## src/rtl/seg_scan_ctrl.sv

```systemverilog
// ---------------------------------------------------------------------------
// seg_scan_ctrl
//   Time-multiplexed scan controller for the 4-digit Basys seven-segment
//   display. Captures a 32-bit value into a snapshot on a load strobe and
//   shows one 16-bit page of it as four hex digits. A blanking gap with all
//   anodes off separates consecutive digits to prevent ghosting.
//
//   Optional build macro: SEG_LZB_EN -- leading-zero blanking per page.
//   Digit k is dark when it and every higher digit of the page are zero.
//   Digit 0 is always shown. Scan timing is identical either way.
//
// Ports
//   clk          system clock
//   rst          asynchronous reset, active-low
//   value_in     value to capture
//   value_valid  load strobe (snapshot <= value_in unless frozen)
//   freeze       1 = ignore value_valid, hold snapshot
//   page         0 = show snapshot[15:0], 1 = show snapshot[31:16]
//   an           anodes, active-low, one-hot-low while driving
//   seg          segments {g,f,e,d,c,b,a}, active-low
//   dp           decimal point, active-low (upper-page indicator on digit 0)
//   digit_idx    digit currently selected (0 = rightmost)
// ---------------------------------------------------------------------------
module seg_scan_ctrl #(
   parameter int unsigned REFRESH_CYCLES = 100000,
   parameter int unsigned BLANK_CYCLES   = 1000,
   parameter int unsigned DW             = 32
) (
   input  logic          clk,
   input  logic          rst,
   input  logic [DW-1:0] value_in,
   input  logic          value_valid,
   input  logic          freeze,
   input  logic          page,
   output logic [3:0]    an,
   output logic [6:0]    seg,
   output logic          dp,
   output logic [1:0]    digit_idx
);

   localparam int unsigned PW      = DW / 2;
   localparam int unsigned MAX_CYC = (REFRESH_CYCLES > BLANK_CYCLES) ? REFRESH_CYCLES : BLANK_CYCLES;
   localparam int unsigned CW      = (MAX_CYC > 1) ? $clog2(MAX_CYC) : 1;

   localparam logic [CW-1:0] REFRESH_LAST = CW'(REFRESH_CYCLES - 1);
   localparam logic [CW-1:0] BLANK_LAST   = CW'((BLANK_CYCLES == 0) ? 0 : BLANK_CYCLES - 1);
   localparam bit            HAS_BLANK    = (BLANK_CYCLES != 0);

   typedef enum logic {
      ST_BLANK = 1'b0,
      ST_DRIVE = 1'b1
   } state_t;

   state_t        state, state_nxt;
   logic [CW-1:0] cnt, cnt_nxt;
   logic [1:0]    idx_nxt;
   logic [DW-1:0] snapshot;

   logic [PW-1:0] page_val;
   logic [PW-1:0] page_shift;
   logic [3:0]    nib;
   logic          dark;

   logic [3:0]    an_nxt;
   logic [6:0]    seg_nxt;
   logic          dp_nxt;

   // Hex digit to active-low segment pattern {g,f,e,d,c,b,a}
   function automatic logic [6:0] hex7(input logic [3:0] n);
      logic [6:0] s;
      case (n)
         4'h0:    s = 7'b1000000;
         4'h1:    s = 7'b1111001;
         4'h2:    s = 7'b0100100;
         4'h3:    s = 7'b0110000;
         4'h4:    s = 7'b0011001;
         4'h5:    s = 7'b0010010;
         4'h6:    s = 7'b0000010;
         4'h7:    s = 7'b1111000;
         4'h8:    s = 7'b0000000;
         4'h9:    s = 7'b0010000;
         4'hA:    s = 7'b0001000;
         4'hB:    s = 7'b0000011;
         4'hC:    s = 7'b1000110;
         4'hD:    s = 7'b0100001;
         4'hE:    s = 7'b0000110;
         default: s = 7'b0001110;
      endcase
      return s;
   endfunction

   // Snapshot capture; freeze masks the strobe, last strobe wins
   always_ff @(posedge clk or negedge rst) begin
      if (!rst) begin
         snapshot <= '0;
      end else if (value_valid && !freeze) begin
         snapshot <= value_in;
      end
   end

   // State, phase counter and digit index registers
   always_ff @(posedge clk or negedge rst) begin
      if (!rst) begin
         state     <= ST_BLANK;
         cnt       <= '0;
         digit_idx <= 2'd0;
      end else begin
         state     <= state_nxt;
         cnt       <= cnt_nxt;
         digit_idx <= idx_nxt;
      end
   end

   // Next-state: BLANK -> DRIVE -> (advance digit) -> BLANK; skip BLANK when no gap
   always_comb begin
      state_nxt = state;
      cnt_nxt   = cnt + CW'(1);
      idx_nxt   = digit_idx;
      case (state)
         ST_BLANK: begin
            if (!HAS_BLANK || (cnt == BLANK_LAST)) begin
               state_nxt = ST_DRIVE;
               cnt_nxt   = '0;
            end
         end
         ST_DRIVE: begin
            if (cnt == REFRESH_LAST) begin
               idx_nxt   = digit_idx + 2'd1;
               cnt_nxt   = '0;
               state_nxt = HAS_BLANK ? ST_BLANK : ST_DRIVE;
            end
         end
         default: begin
            state_nxt = ST_BLANK;
            cnt_nxt   = '0;
         end
      endcase
   end

   // Digit selection for the upcoming cycle; page is live, not latched
   always_comb begin
      page_val   = page ? snapshot[DW-1:PW] : snapshot[PW-1:0];
      page_shift = page_val >> {idx_nxt, 2'b00};
      nib        = page_shift[3:0];
`ifdef SEG_LZB_EN
      // Dark when this digit and all higher ones are zero; digit 0 always lit
      dark       = (idx_nxt != 2'd0) && (page_shift == '0);
`else
      dark       = 1'b0;
`endif
   end

   // Output decode aligned with the next state so outputs track the registers
   always_comb begin
      an_nxt  = 4'b1111;
      seg_nxt = 7'b1111111;
      dp_nxt  = 1'b1;
      if ((state_nxt == ST_DRIVE) && !dark) begin
         an_nxt  = ~(4'b0001 << idx_nxt);
         seg_nxt = hex7(nib);
         dp_nxt  = !((idx_nxt == 2'd0) && page);
      end
   end

   // Registered display outputs
   always_ff @(posedge clk or negedge rst) begin
      if (!rst) begin
         an  <= 4'b1111;
         seg <= 7'b1111111;
         dp  <= 1'b1;
      end else begin
         an  <= an_nxt;
         seg <= seg_nxt;
         dp  <= dp_nxt;
      end
   end

endmodule
```

## config.mk

```make
export PLATFORM = asap7
export DESIGN_NAME = seg_scan_ctrl
export DESIGN_NICKNAME = d
export VERILOG_FILES = /design/src/rtl/seg_scan_ctrl.sv
export SDC_FILE = /design/constraint.sdc
export NUM_CORES = 1
export LEC_CHECK = 0
export BUFFER_PORTS_ARGS = -buffer_cell BUFx4_ASAP7_75t_R
export CORE_MARGIN = 2
export CORE_UTILIZATION = 55
export CORNER = BC
export DETAILED_ROUTE_END_ITERATION = 8
export PLACE_DENSITY = 0.78
export SYNTH_ARGS = -nofsm -noshare
export SYNTH_HDL_FRONTEND = slang
export SYNTH_SLANG_ARGS = --single-unit
```

## constraint.sdc

```tcl
# times in ps, capacitances in fF
create_clock -name clk -period 490 [get_ports clk]
set_clock_uncertainty 15 [all_clocks]
set_input_delay 0 -clock clk [delete_from_list [all_inputs] [get_ports clk]]
set_output_delay 0 -clock clk [all_outputs]
set_load 1 [all_outputs]
```

Word-level counts from Yosys, hierarchy flattened
Memory sizes are Yosys's and may differ from the RTL's. Index checks and enable logic that the tools add are counted.

Output and inout port bits: 14. Bits of input ports: 37. Bits in registers: 64. Memories kept: 1. Memory bits (read-only): 112. Logic and storage cells: 33.

Memories: (no name shown) (words 16, bits a word 7, read ports 1, clocked after Yosys merged registers in 0, wr ports 0, RTL line 71) `case (n)`.

Eq/ne operators: 2. $add $sub $neg: 2. Mux-type cells: 12. Reduce and logical (&&, ||, !) cells: 5. Shift operators: 2. Bitwise gates (word level): 2.

Operator list (count): 17-bit 2-to-1 mux (2); 17-bit case mux with 2 select lines (1); 17-bit by 1-bit adder with 17-bit output (second input constant) (1); 17-bit by 10-bit == test with 1-bit output (second input constant) (1); 17-bit == test (second input constant) (1); 16-bit 2-to-1 mux (1); 16-bit by 4-bit right shift with 4-bit output (1); 7-bit 2-to-1 mux (1); 2-bit 2-to-1 mux (2); 4-bit 2-to-1 mux (1); 4-bit inverter (1); 1-bit by 2-bit left shift with 4-bit output (first input constant) (1); 1-bit 2-to-1 mux (3); 2-bit by 1-bit adder with 2-bit output (second input constant) (1); 1-bit logical AND (2); 1-bit logical NOT (2); 2-bit logical NOT (1); 1-bit case mux with 2 select lines (1); 1-bit inverter (1).

Logic depth before layout (Yosys ltp)
Gate-level depths: netlist (run 1).

Depth in word-level cells: 7. Depth in mapped cells: 9. Gate-level depth less buffers: 9.

Worst setup path after synthesis (run 1)
No wires, ideal clock.

Path type: register -> register. Start: register cnt[0]. End: register seg[3]. Clock period less this slack: 321.3 ps. Buffers on the path: 0. Slack: 168.7 ps. Arrival time: 291.5 ps. Setup time: 14.7 ps. Stages on the path, launching flop included: 10. Data required time: 460.3 ps. Cell sequence: DFFASRHQNx1 > OR5x1 > OR5x1 > NOR3x1 > XNOR2x2 > INVx3 > AND3x1 > OA211x2 > OA211x2 > AO211x2.

Longest elaborated chain between the ends: 6. Elaborated cells between the ends (all ways): 10. Classes of those cells: eq/ne (2); shift (1); mux (6); memory (1).

RTL lines: from (decl) (RTL line 55) `logic [CW-1:0] cnt, cnt_nxt;`; from (signal assigned) (RTL line 109) `cnt <= cnt_nxt;`; 17-bit == test (RTL line 127) `if (cnt == REFRESH_LAST) begin`; 2-bit 2-to-1 mux (RTL line 127); 2-bit 2-to-1 mux (RTL line 119) `case (state)`; named net idx_nxt[0] (RTL line 56) `logic [1:0] idx_nxt;`; 16-bit by 4-bit right shift with 4-bit output (RTL line 143) `page_shift = page_val >> {idx_nxt, 2'b00};`; memory 16 x 7 bit; 7-bit 2-to-1 mux (RTL line 158) `if ((state_nxt == ST_DRIVE) && !dark) begin`; named net seg_nxt[3] (RTL line 65) `logic [6:0] seg_nxt;`; to (signal assigned) (RTL line 173) `seg <= seg_nxt;`; to (decl) (RTL line 36) `output logic [6:0] seg,`.

The timed path passes the listed nets, and every way through them passes these cells. A chain may end at the register's enable or synchronous reset.

Worst setup path after layout (run 1)
Ends and elaborated chain as after synthesis.

==> results of run 1 <==
==> cell type report <==
type / count / area (um^2)
multi-input cells: 250 / 25.6
well taps: 70 / 2.04
inverters: 28 / 1.25
flip-flops and latches: 64 / 24.3
repair buffers: 183 / 14.8
fillers: 403 / 19.6
clock buffers: 13 / 1.25
tie cells: 64 / 2.80
clock inverters: 2 / 0.160
==> per-layer routing <==
metal / part of all wire (%) / GRT usage [%] / wire length, um
M2: 32 / 15.2 / 407
M3: 54 / 15.1 / 679
M4: 11 / 2.30 / 139
M5: 2.9 / 2.41 / 37
M6: 0 / 0 / 0
M7: 0 / 0 / 0
==> Yosys cell counts, types with 2 or more instances <==
cell and n:
NAND2x1 24, OA21x2 14, AND4x2 2, AOI21x1 3
DFFASRHQNx1 64, AND3x1 20, NOR2x1 24, AO211x2 3
AO21x1 41, OA211x2 7, AO221x1 8, OR4x1 9
OR5x1 4, XNOR2x2 2, OR3x1 18, NOR3x1 2
NAND3x1 8, AND4x1 8, OAI21x1 7, BUFx2 15
OR2x2 7, AOI211x1 2, INVx1 27, XOR2x2 7
AND2x2 26
==> stage by stage <==
step                hold WS (ps)  utilization (%)  instances  power [uW]
floorplan                  -40.8                -        423         248
global route               0.836             78.6        674         438
global placement            4.43             66.5        526         268
finish                      2.56             78.6        674         428
detailed placement          5.26             66.5        526         269
CTS                        -10.3             76.7        650         418
==> cell families after synthesis <==
family                   synth area share [%]
XOR/XNOR                                 2.75
other                                  0.0833
buffers and inverters                    4.91
adder cells (fa/ha/maj)                 0.250
AO/OA/AOI/OAI                            18.1
flip-flops                               46.2
AND/OR/NAND/NOR                          27.7
==> worst register-to-register path: cells and delay by family, from the launching register on <==
| kind | cells | stage delay, ps |
|---|---|---|
| and+or+nand+nor | 4 | 164 |
| xor gates and xnor gates | 1 | 42 |
| buffers and inverters | 1 | 16 |
| DFF | 1 | 58 |
| AOI/OAI and AO/OA | 3 | 65 |
==> flip-flops by register name (all words and copies together), names as in the netlist <==
signal     cells
snapshot      32
seg            7
cnt           17
an             4
state          1
dp             1
digit_idx      2
==> power by group <==
part           internal, uW  leakage, uW  switching, uW
Sequential              163      0.00741           10.4
Clock                  56.6      0.00101           70.7
Combinational          70.9       0.0298           55.6
Total                   291       0.0382            137
==> what timing repair did <==
item	CTS	global route
hold buffers	109	24
endpoints found under the hold margin	96	24
resized for setup	0	0
==> how the worst min path moves through the flow <==
stage | slack [ps] | end | from
after floorplan | -41 | an[0]$_DFF_PN1_ | rst
after global placement | 4 | snapshot[0]$_DFFE_PN0P_ | value_in[0]
after detailed placement | 5 | snapshot[0]$_DFFE_PN0P_ | value_in[0]
after CTS | -10 | snapshot[29]$_DFFE_PN0P_ | value_in[29]
after global routing | 0.8 | snapshot[0]$_DFFE_PN0P_ | value_in[0]
final | 3 | snapshot[0]$_DFFE_PN0P_ | value_in[0]
==> PnR_summary.wiki, run 1 <==
{| class="wikitable"
! Metric !! Value
|-
| Overall die area || 190 um^2
|-
| Clk slew on worst S/H paths || 25 ps
|-
| Worst IR Drop VDD || 1.90 mV
|-
| Setup Total Neg Slack || 0 ps
|-
| Max incr delay on CP || 58 ps
|-
| Top fanout value on the critical path || 11
|-
| Synthesis Warnings || 1
|-
| Area of the mapped netlist || 52.5 um^2
|-
| Clk Latency, worst-skew pair || 47 ps
|-
| Most frequent standard cell in the layout excluding fill and tap cells || BUFx2
|-
| Total cell area at the placement stage || 61.1 um^2
|-
| Count of different cell masters after synthesis || 33
|-
| IO buf count || 50
|-
| Post-Synthesis Cells || 360
|-
| Num Clock Sinks || 64
|-
| Post-CTS setup-driven buffer insertion count || 0
|-
| Setup Slack @ Placement || 125 ps
|-
| Capture point of the worst reg-to-reg path || seg[3]$_DFF_PN1_
|-
| Post-synth ARST share || 100%
|-
| Total stage count of the critical path || 9
|-
| Tightest Hold Check Type || input port to flip-flop
|-
| Kind of start point of the critical path || flip-flop
|-
| Vias in the first global route || 3915
|-
| Arrival time worst endpoint || 390 ps
|-
| First DRT Iteration DRCs || 98
|-
| Crit path launch || cnt[0]$_DFF_PN0_
|-
| Number of I/O pins || 51
|-
| Share of post-route cells with drive strength above 1 || 44.7%
|-
| Initial Utilization || 57.2%
|-
| Wire length of the first global-routing pass || 1840 um
|-
| Remaining antenna violation count after routing || 0
|-
| Via count of the routed design || 4502
|-
| DP Wirelength || 752 um
|-
| Number of slew-limit violations in the final report || 0
|-
| Leakage power of the design || 0.0382 uW
|-
| Kind of cell adding the most delay to the critical path || simple AND/OR/NAND/NOR gates
|-
| Cells along the critical path || OR5x1, OR5x1, NOR3x1, XNOR2x2, INVx3, AND3x1, OA211x2, OA211x2, AO211x2
|-
| Detailed-route vias per instance || 6.68
|-
| Data required time of the worst path || 509 ps
|-
| Maximum number of pins on one net before global-route repair || 65
|-
| Antenna fix cells || 0
|-
| Synthesis-to-layout area growth || 37.5%
|-
| Fin crit share || 75.8%
|-
| Setup repair after global routing missed its margin || false
|-
| Worst r2r src || cnt[0]$_DFF_PN0_
|-
| # DRC || 0
|-
| Biggest area consumer among synthesized cells || DFFASRHQNx1
|-
| Crit path buffers/inverters || 1
|-
| H-tree level count || 3
|-
| Leading cell types in the layout, fill and taps excluded || BUFx2, DFFASRHQNx1, TIEHIx1, BUFx4, AO21x1
|-
| Crit path capture || seg[3]$_DFF_PN1_
|-
| Global-route usage over all layers || 7.21%
|-
| Total count of hold-check failures in the final report || 0
|-
| Die width || 13.8 um
|-
| Worst reg2reg setup slack || 118 ps
|-
| Crit Path Class || flip-flop to flip-flop
|-
| Routed wire per std cell || 1.88 um
|-
| Critical path's slowest cell || DFFASRHQNx1
|-
| Final Instance Area || 72.2 um^2
|-
| Minimum clock period after layout || 372 ps
|-
| DRT Wirelength || 1270 um
|-
| Sort of element at the end of the critical path || flip-flop
|-
| Vertical die dimension || 13.8 um
|-
| Final setup violation count || 0
|-
| Maximum operating frequency || 2.69 GHz
|-
| Power density over the cells || 5920 nW/um^2
|-
| Final Net Count || 637
|-
| Result of the run || completed
|-
| Total of flip-flops plus latches after synthesis || 64
|-
| Clock tree from TritonCTS || built
|-
| Worst slew pin tran || 221 ps
|-
| Top cells by area in the synthesized netlist || DFFASRHQNx1, AO21x1, AND2x2
|-
| Weighted congestion reported at the end of routability-driven placement || 0.569
|-
| Row count || 35
|-
| Flip-flop cell with the highest count after synthesis || DFFASRHQNx1
|-
| Headroom to the max-slew limit || 30.8%
|-
| Clock tree root driver cell || BUFx2
|-
| Overall overflow remaining after global route || 0
|-
| Core ar. || 91.9 um^2
|-
| Clk buf depth || 2
|-
| Portion of the post-synthesis area used by sequential elements || 46.2%
|-
| Total clock buffers created by CTS || 9
|-
| Synth top area share || 46.2%
|-
| Pre-Repair DR Iteration Count || 4
|-
| Worst Reg-to-Reg Cells || 9
|-
| Cell depth of the worst min-delay path || 7
|-
| Final worst-path setup slack || 118 ps
|-
| Count of max-cap constraint violations || 0
|-
| Per-instance average area after synthesis || 0.146 um^2
|}
No activity file was read; power rests on OpenSTA's default activity.
==> inputs of run 2 (changes only) <==
==> constraint.sdc (replaced) <==
# times in ps, capacitances in fF
create_clock -name clk -period 355 [get_ports clk]
set_clock_uncertainty 15 [all_clocks]
set_input_delay 0 -clock clk [delete_from_list [all_inputs] [get_ports clk]]
set_output_delay 0 -clock clk [all_outputs]
set_load 1 [all_outputs]
==> PnR_summary.wiki, run 2 (synthesized netlist as in run 1, its figures left out) <==
{| class="wikitable"
! Metric !! Value
|-
| DP Wirelength || 747 um
|-
| Switching Fraction || 31.4%
|-
| Die width || 13.8 um
|-
| Tightest Hold Check Type || input port to async pin
|-
| Seq pwr share || 38.9%
|-
| Total clock buffers created by CTS || 9
|-
| Reported net switching power || 194 uW
|-
| Num Clock Sinks || 64
|-
| Post-CTS setup-driven buffer insertion count || 0
|-
| Crit Path Class || flip-flop to flip-flop
|-
| Wire length of the first global-routing pass || 1860 um
|-
| Violated checks || negative hold slack
|-
| Overall overflow remaining after global route || 0
|-
| Worst Reg-to-Reg Cells || 8
|-
| Remaining antenna violation count after routing || 0
|-
| Number of standard cells in the layout, taps in and fillers out || 681
|-
| Placed instance count || 532
|-
| Largest registers || snapshot: 32 flops, cnt: 17 flops, seg: 7 flops
|-
| Top fanout value on the critical path || 10
|-
| Worst r2r src || cnt[2]$_DFF_PN0_
|-
| Via count of the routed design || 4387
|-
| Number of slew-limit violations in the final report || 0
|-
| IO buf count || 50
|-
| Worst slew pin tran || 251 ps
|-
| Cell Int Power || 423 uW
|-
| Vertical die dimension || 13.8 um
|-
| Setup repair after global routing missed its margin || false
|-
| Routed wire per std cell || 1.80 um
|-
| Clock network fraction of total power || 32.9%
|-
| Weighted congestion reported at the end of routability-driven placement || 0.582
|-
| DRT Wirelength || 1230 um
|-
| Vias in the first global route || 3920
|-
| Sort of element at the end of the critical path || flip-flop
|-
| Count of max-cap constraint violations || 0
|-
| Comb pwr share || 28.2%
|-
| Share of post-route cells with drive strength above 1 || 45.3%
|-
| Capture point of the worst reg-to-reg path || seg[6]$_DFF_PN1_
|-
| Top reg by flops || snapshot
|-
| H-tree level count || 3
|-
| Leakage power of the design || 0.0394 uW
|-
| Synthesis-to-layout area growth || 39.0%
|-
| # DRC || 0
|-
| Total count of hold-check failures in the final report || 2
|-
| Worst reg2reg setup slack || 17 ps
|-
| Global-route usage over all layers || 7.22%
|-
| Count of cells resized by post-cts repair || 0
|-
| Leading cell types in the layout, fill and taps excluded || BUFx2, DFFASRHQNx1, TIEHIx1, BUFx4, AO21x1
|-
| Row count || 35
|-
| Power density over the cells || 8440 nW/um^2
|-
| Arrival time worst endpoint || 364 ps
|-
| Core ar. || 91.9 um^2
|-
| Overall die area || 190 um^2
|-
| Clk Latency, worst-skew pair || 46 ps
|-
| Flip-flop count of the largest register after layout || 32
|-
| Hold slack || -5.62 ps
|-
| Clock tree from TritonCTS || built
|-
| First DRT Iteration DRCs || 70
|-
| Final setup violation count || 0
|-
| Data required time of the worst path || 381 ps
|-
| Final Net Count || 643
|-
| Clk slew on worst S/H paths || 25 ps
|-
| Fin crit share || 95.2%
|-
| Most frequent standard cell in the layout excluding fill and tap cells || BUFx2
|-
| Clock tree root driver cell || BUFx2
|-
| Number of I/O pins || 51
|-
| Maximum number of pins on one net before global-route repair || 65
|-
| Headroom to the max-slew limit || 21.6%
|-
| Detailed-route vias per instance || 6.44
|-
| Clk buf depth || 2
|-
| Worst IR Drop VDD || 3.18 mV
|-
| Kind of start point of the critical path || flip-flop
|-
| Pre-Repair DR Iteration Count || 6
|-
| Initial Utilization || 57.2%
|-
| Minimum clock period after layout || 338 ps
|-
| Result of the run || finished, violations left
|-
| Setup Total Neg Slack || 0 ps
|-
| Final standard cell utilization of the core || 79.5%
|-
| Antenna fix cells || 0
|-
| Maximum operating frequency || 2.96 GHz
|}
run 2: cell count changes in the layout (fill, tap and decap cells not counted):
cell,previous run,this run
BUFx12,0,3
BUFx3,0,6
BUFx8,3,0
INVx3,2,3
INVx4,1,0
INVx5,0,1
run 2: area by class of cell:
cell class	count	area, um^2
fill	382	18.9
inverter	28	1.25
clock buffer	13	1.43
multi-input combinational	250	25.6
tie	64	2.80
timing repair buffer	189	15.3
tap	70	2.04
sequential	64	24.3
clock inverter	3	0.248
run 2: how the worst max path moves through the flow:
stage | start | to | slack [ps]
6_report | cnt[2]$_DFF_PN0_ | seg[6]$_DFF_PN1_ | 17
5_1_grt | cnt[3]$_DFF_PN0_ | seg[3]$_DFF_PN1_ | 12
3_5_place_dp | cnt[2]$_DFF_PN0_ | seg[3]$_DFF_PN1_ | 23
3_3_place_gp | cnt[2]$_DFF_PN0_ | seg[3]$_DFF_PN1_ | 27
2_1_floorplan | cnt[0]$_DFF_PN0_ | seg[3]$_DFF_PN1_ | 34
4_1_cts | cnt[2]$_DFF_PN0_ | seg[3]$_DFF_PN1_ | 19
run 2: timing repair:
action                                  in CTS  in global routing
endpoints found under the hold margin       96                 23
hold buffers                               110                 23
endpoints found under the setup margin       0                  0
run 2: worst max-delay path, cell delays in order (launching register included):
cell and delay (ps):
DFFASRHQNx1 52, OR5x1 45, OR5x1 45, OR3x1 47
AND4x1 23, OR4x2 38, OA211x2 28, AO21x1 16
AO221x1 22
run 2: stage by stage:
step	power (uW)	instance area (um^2)	setup WS, ps	hold slack [ps]
after floorplan	342	55.3	33.7	-40.8
after global placement	369	61.6	27.3	4.65
after detailed placement	371	61.6	23.4	5.18
after CTS	604	71.3	19.2	-10.9
after global routing	632	73.0	11.6	0.812
final	616	73.0	16.9	-5.62
run 2: power groups by stage:
stage	clock, uW	combinational, uW	sequential [uW]
CTS	202	163	239
global route	211	180	240
global placement	0	124	245
finish	203	174	240
detailed placement	0	125	245
floorplan	0	98.7	243
run 2: layer usage:
| layer | vias to the layer above | wire length [um] | global-route usage (%) |
|---|---|---|---|
| M1 | 1683 | - | - |
| M2 | 2402 | 429 | 15.7 |
| M3 | 270 | 639 | 14.9 |
| M4 | 32 | 119 | 2.26 |
| M5 | 0 | 38 | 2.27 |
| M6 | 0 | 0 | 0 |
| M7 | - | 0 | 0 |
==> inputs of run 3 (changes only) <==
--- a/config.mk
+++ b/config.mk
@@ -11,6 +11,7 @@
 export CORNER = BC
 export DETAILED_ROUTE_END_ITERATION = 8
 export PLACE_DENSITY = 0.78
+export SETUP_SLACK_MARGIN = 30.0
 export SYNTH_ARGS = -nofsm -noshare
 export SYNTH_HDL_FRONTEND = slang
 export SYNTH_SLANG_ARGS = --single-unit
==> PnR_summary.wiki, run 3 (synthesized netlist as in run 1, its figures left out) <==
{| class="wikitable"
! Metric !! Value
|-
| Result of the run || completed
|-
| Clock tree root driver cell || BUFx2
|-
| Sort of element at the end of the critical path || flip-flop
|-
| Detailed-route vias per instance || 6.57
|-
| Top reg by flops || snapshot
|-
| Vertical die dimension || 13.8 um
|-
| Clock network fraction of total power || 32.9%
|-
| Reported net switching power || 196 uW
|-
| Worst r2r src || cnt[0]$_DFF_PN0_
|-
| Total count of hold-check failures in the final report || 0
|-
| Total clock buffers created by CTS || 9
|-
| Kind of start point of the critical path || flip-flop
|-
| Cells along the critical path || OR5x1, OR5x1, OR3x2, AND4x1, OR4x2, OA211x2, OA211x2, AO211x2
|-
| Via count of the routed design || 4517
|-
| Tightest Hold Check Type || input port to flip-flop
|-
| Final total power || 619 uW
|-
| Final Net Count || 650
|-
| Minimum clock period after layout || 320 ps
|-
| IO buf count || 50
|-
| Switching Fraction || 31.7%
|-
| First DRT Iteration DRCs || 117
|-
| Die width || 13.8 um
|-
| DP Wirelength || 747 um
|-
| Remaining antenna violation count after routing || 0
|-
| Fill count || 383
|-
| Row count || 35
|-
| Final setup violation count || 0
|-
| Overall die area || 190 um^2
|-
| Crit path buffers/inverters || 0
|-
| Clk slew on worst S/H paths || 26 ps
|-
| Final worst-path setup slack || 34.9 ps
|-
| Number of standard cells in the layout, taps in and fillers out || 688
|-
| Setup Total Neg Slack || 0 ps
|-
| Crit Path Class || flip-flop to flip-flop
|-
| # DRC || 0
|-
| Power density over the cells || 8380 nW/um^2
|-
| Arrival time worst endpoint || 349 ps
|-
| H-tree level count || 3
|-
| Antenna fix cells || 0
|-
| Max incr delay on CP || 47 ps
|-
| Vias in the first global route || 4005
|-
| Wire length of the first global-routing pass || 1920 um
|-
| Maximum number of pins on one net before global-route repair || 65
|-
| Core ar. || 91.9 um^2
|-
| DRT Wirelength || 1270 um
|-
| Num Clock Sinks || 64
|-
| Critical path's slowest cell || DFFASRHQNx1
|-
| Fin crit share || 90.2%
|-
| Synthesis-to-layout area growth || 40.6%
|-
| Number of slew-limit violations in the final report || 0
|-
| Flip-flop count of the largest register after layout || 32
|-
| Launch instance of the worst min-delay path || value_in[27]
|-
| Routed wire per std cell || 1.84 um
|-
| Leading cell types in the layout, fill and taps excluded || BUFx2, DFFASRHQNx1, TIEHIx1, BUFx4, AO21x1
|-
| Clk buf depth || 2
|-
| Share of post-route cells with drive strength above 1 || 46.4%
|-
| Headroom to the max-slew limit || 30.9%
|-
| Count of max-cap constraint violations || 0
|-
| Largest registers || snapshot: 32 flops, cnt: 17 flops, seg: 7 flops
|-
| Seq pwr share || 38.7%
|-
| Number of I/O pins || 51
|-
| Kind of cell adding the most delay to the critical path || simple AND/OR/NAND/NOR gates
|-
| Weighted congestion reported at the end of routability-driven placement || 0.582
|-
| Overall overflow remaining after global route || 0
|-
| Crit path launch || cnt[0]$_DFF_PN0_
|-
| Cell Int Power || 423 uW
|-
| Maximum operating frequency || 3.12 GHz
|-
| Leakage power of the design || 0.0406 uW
|-
| Setup repair after global routing missed its margin || false
|-
| Worst IR Drop VDD || 3.40 mV
|-
| Top fanout value on the critical path || 10
|-
| Data required time of the worst path || 384 ps
|-
| Global-route usage over all layers || 7.49%
|-
| Comb pwr share || 28.4%
|-
| Worst slew pin tran || 221 ps
|-
| Clock tree from TritonCTS || built
|-
| Clk Latency, worst-skew pair || 47 ps
|-
| Setup Slack @ Placement || 23.4 ps
|-
| Final standard cell utilization of the core || 80.4%
|-
| Placed instance count || 532
|-
| Initial Utilization || 57.2%
|-
| Most frequent standard cell in the layout excluding fill and tap cells || BUFx2
|-
| Pre-Repair DR Iteration Count || 4
|}
run 3: path summary, 6_finish.rpt:
path | slack (ps) | endpoint | cells past startpoint
max | 35 | seg[3]$_DFF_PN1_ | 8
min | 2 | snapshot[27]$_DFFE_PN0P_ | 6
max reg2reg | 35 | seg[3]$_DFF_PN1_ | 8
min reg2reg | 33 | cnt[0]$_DFF_PN0_ | 1
max in group asynchronous | 237 | dp$_DFF_PN1_ | 3
min in group asynchronous | 10 | snapshot[3]$_DFFE_PN0P_ | 3
run 3: power groups by stage:
stage                     clock network [uW]  logic, uW  registers (uW)
after floorplan                            0       98.7             243
after global placement                     0        124             245
after detailed placement                   0        125             245
after CTS                                202        163             239
after global routing                     212        182             240
final                                    203        176             240
run 3: worst register-to-register path, stage by stage, from the launching register on:
cell	delay (ps)
DFFASRHQNx1	47
OR5x1	43
OR5x1	44
OR3x2	41
AND4x1	21
OR4x2	38
OA211x2	29
OA211x2	24
AO211x2	17
run 3: through the flow:
step	hold WS, ps	instance area (um^2)
floorplan	-40.8	55.3
global placement	4.65	61.6
detailed placement	5.18	61.6
CTS	-10.8	71.6
global route	-0.157	73.9
finish	2.48	73.9
run 3: what timing repair did:
action | CTS | global route
hold buffers | 111 | 23
gates resized for setup | 2 | 2
endpoints found under the hold margin | 96 | 23
gates cloned | 0 | 0
setup buffers | 2 | 4
pin swaps | 0 | 4
endpoints found under the setup margin | 6 | 6
run 3: routing by layer:
layer	vias to the layer above	track usage [%]	routed length [um]
M7	-	0	0
M6	0	0	0
M5	0	2.22	43
M4	42	2.58	126
M3	345	15.4	664
M2	2434	16.2	432
M1	1696	-	-
run 3: layout make-up:
class                   count  area [um^2]  area share, %
clock buffers              13         1.43           1.93
clock inverters             3        0.248          0.336
inverters                  28         1.25           1.70
multi-input cells         250         25.9           35.1
flip-flops and latches     64         24.3           32.8
well taps                  70         2.04           2.76
tie cells                  64         2.80           3.79
repair buffers            196         15.9           21.6
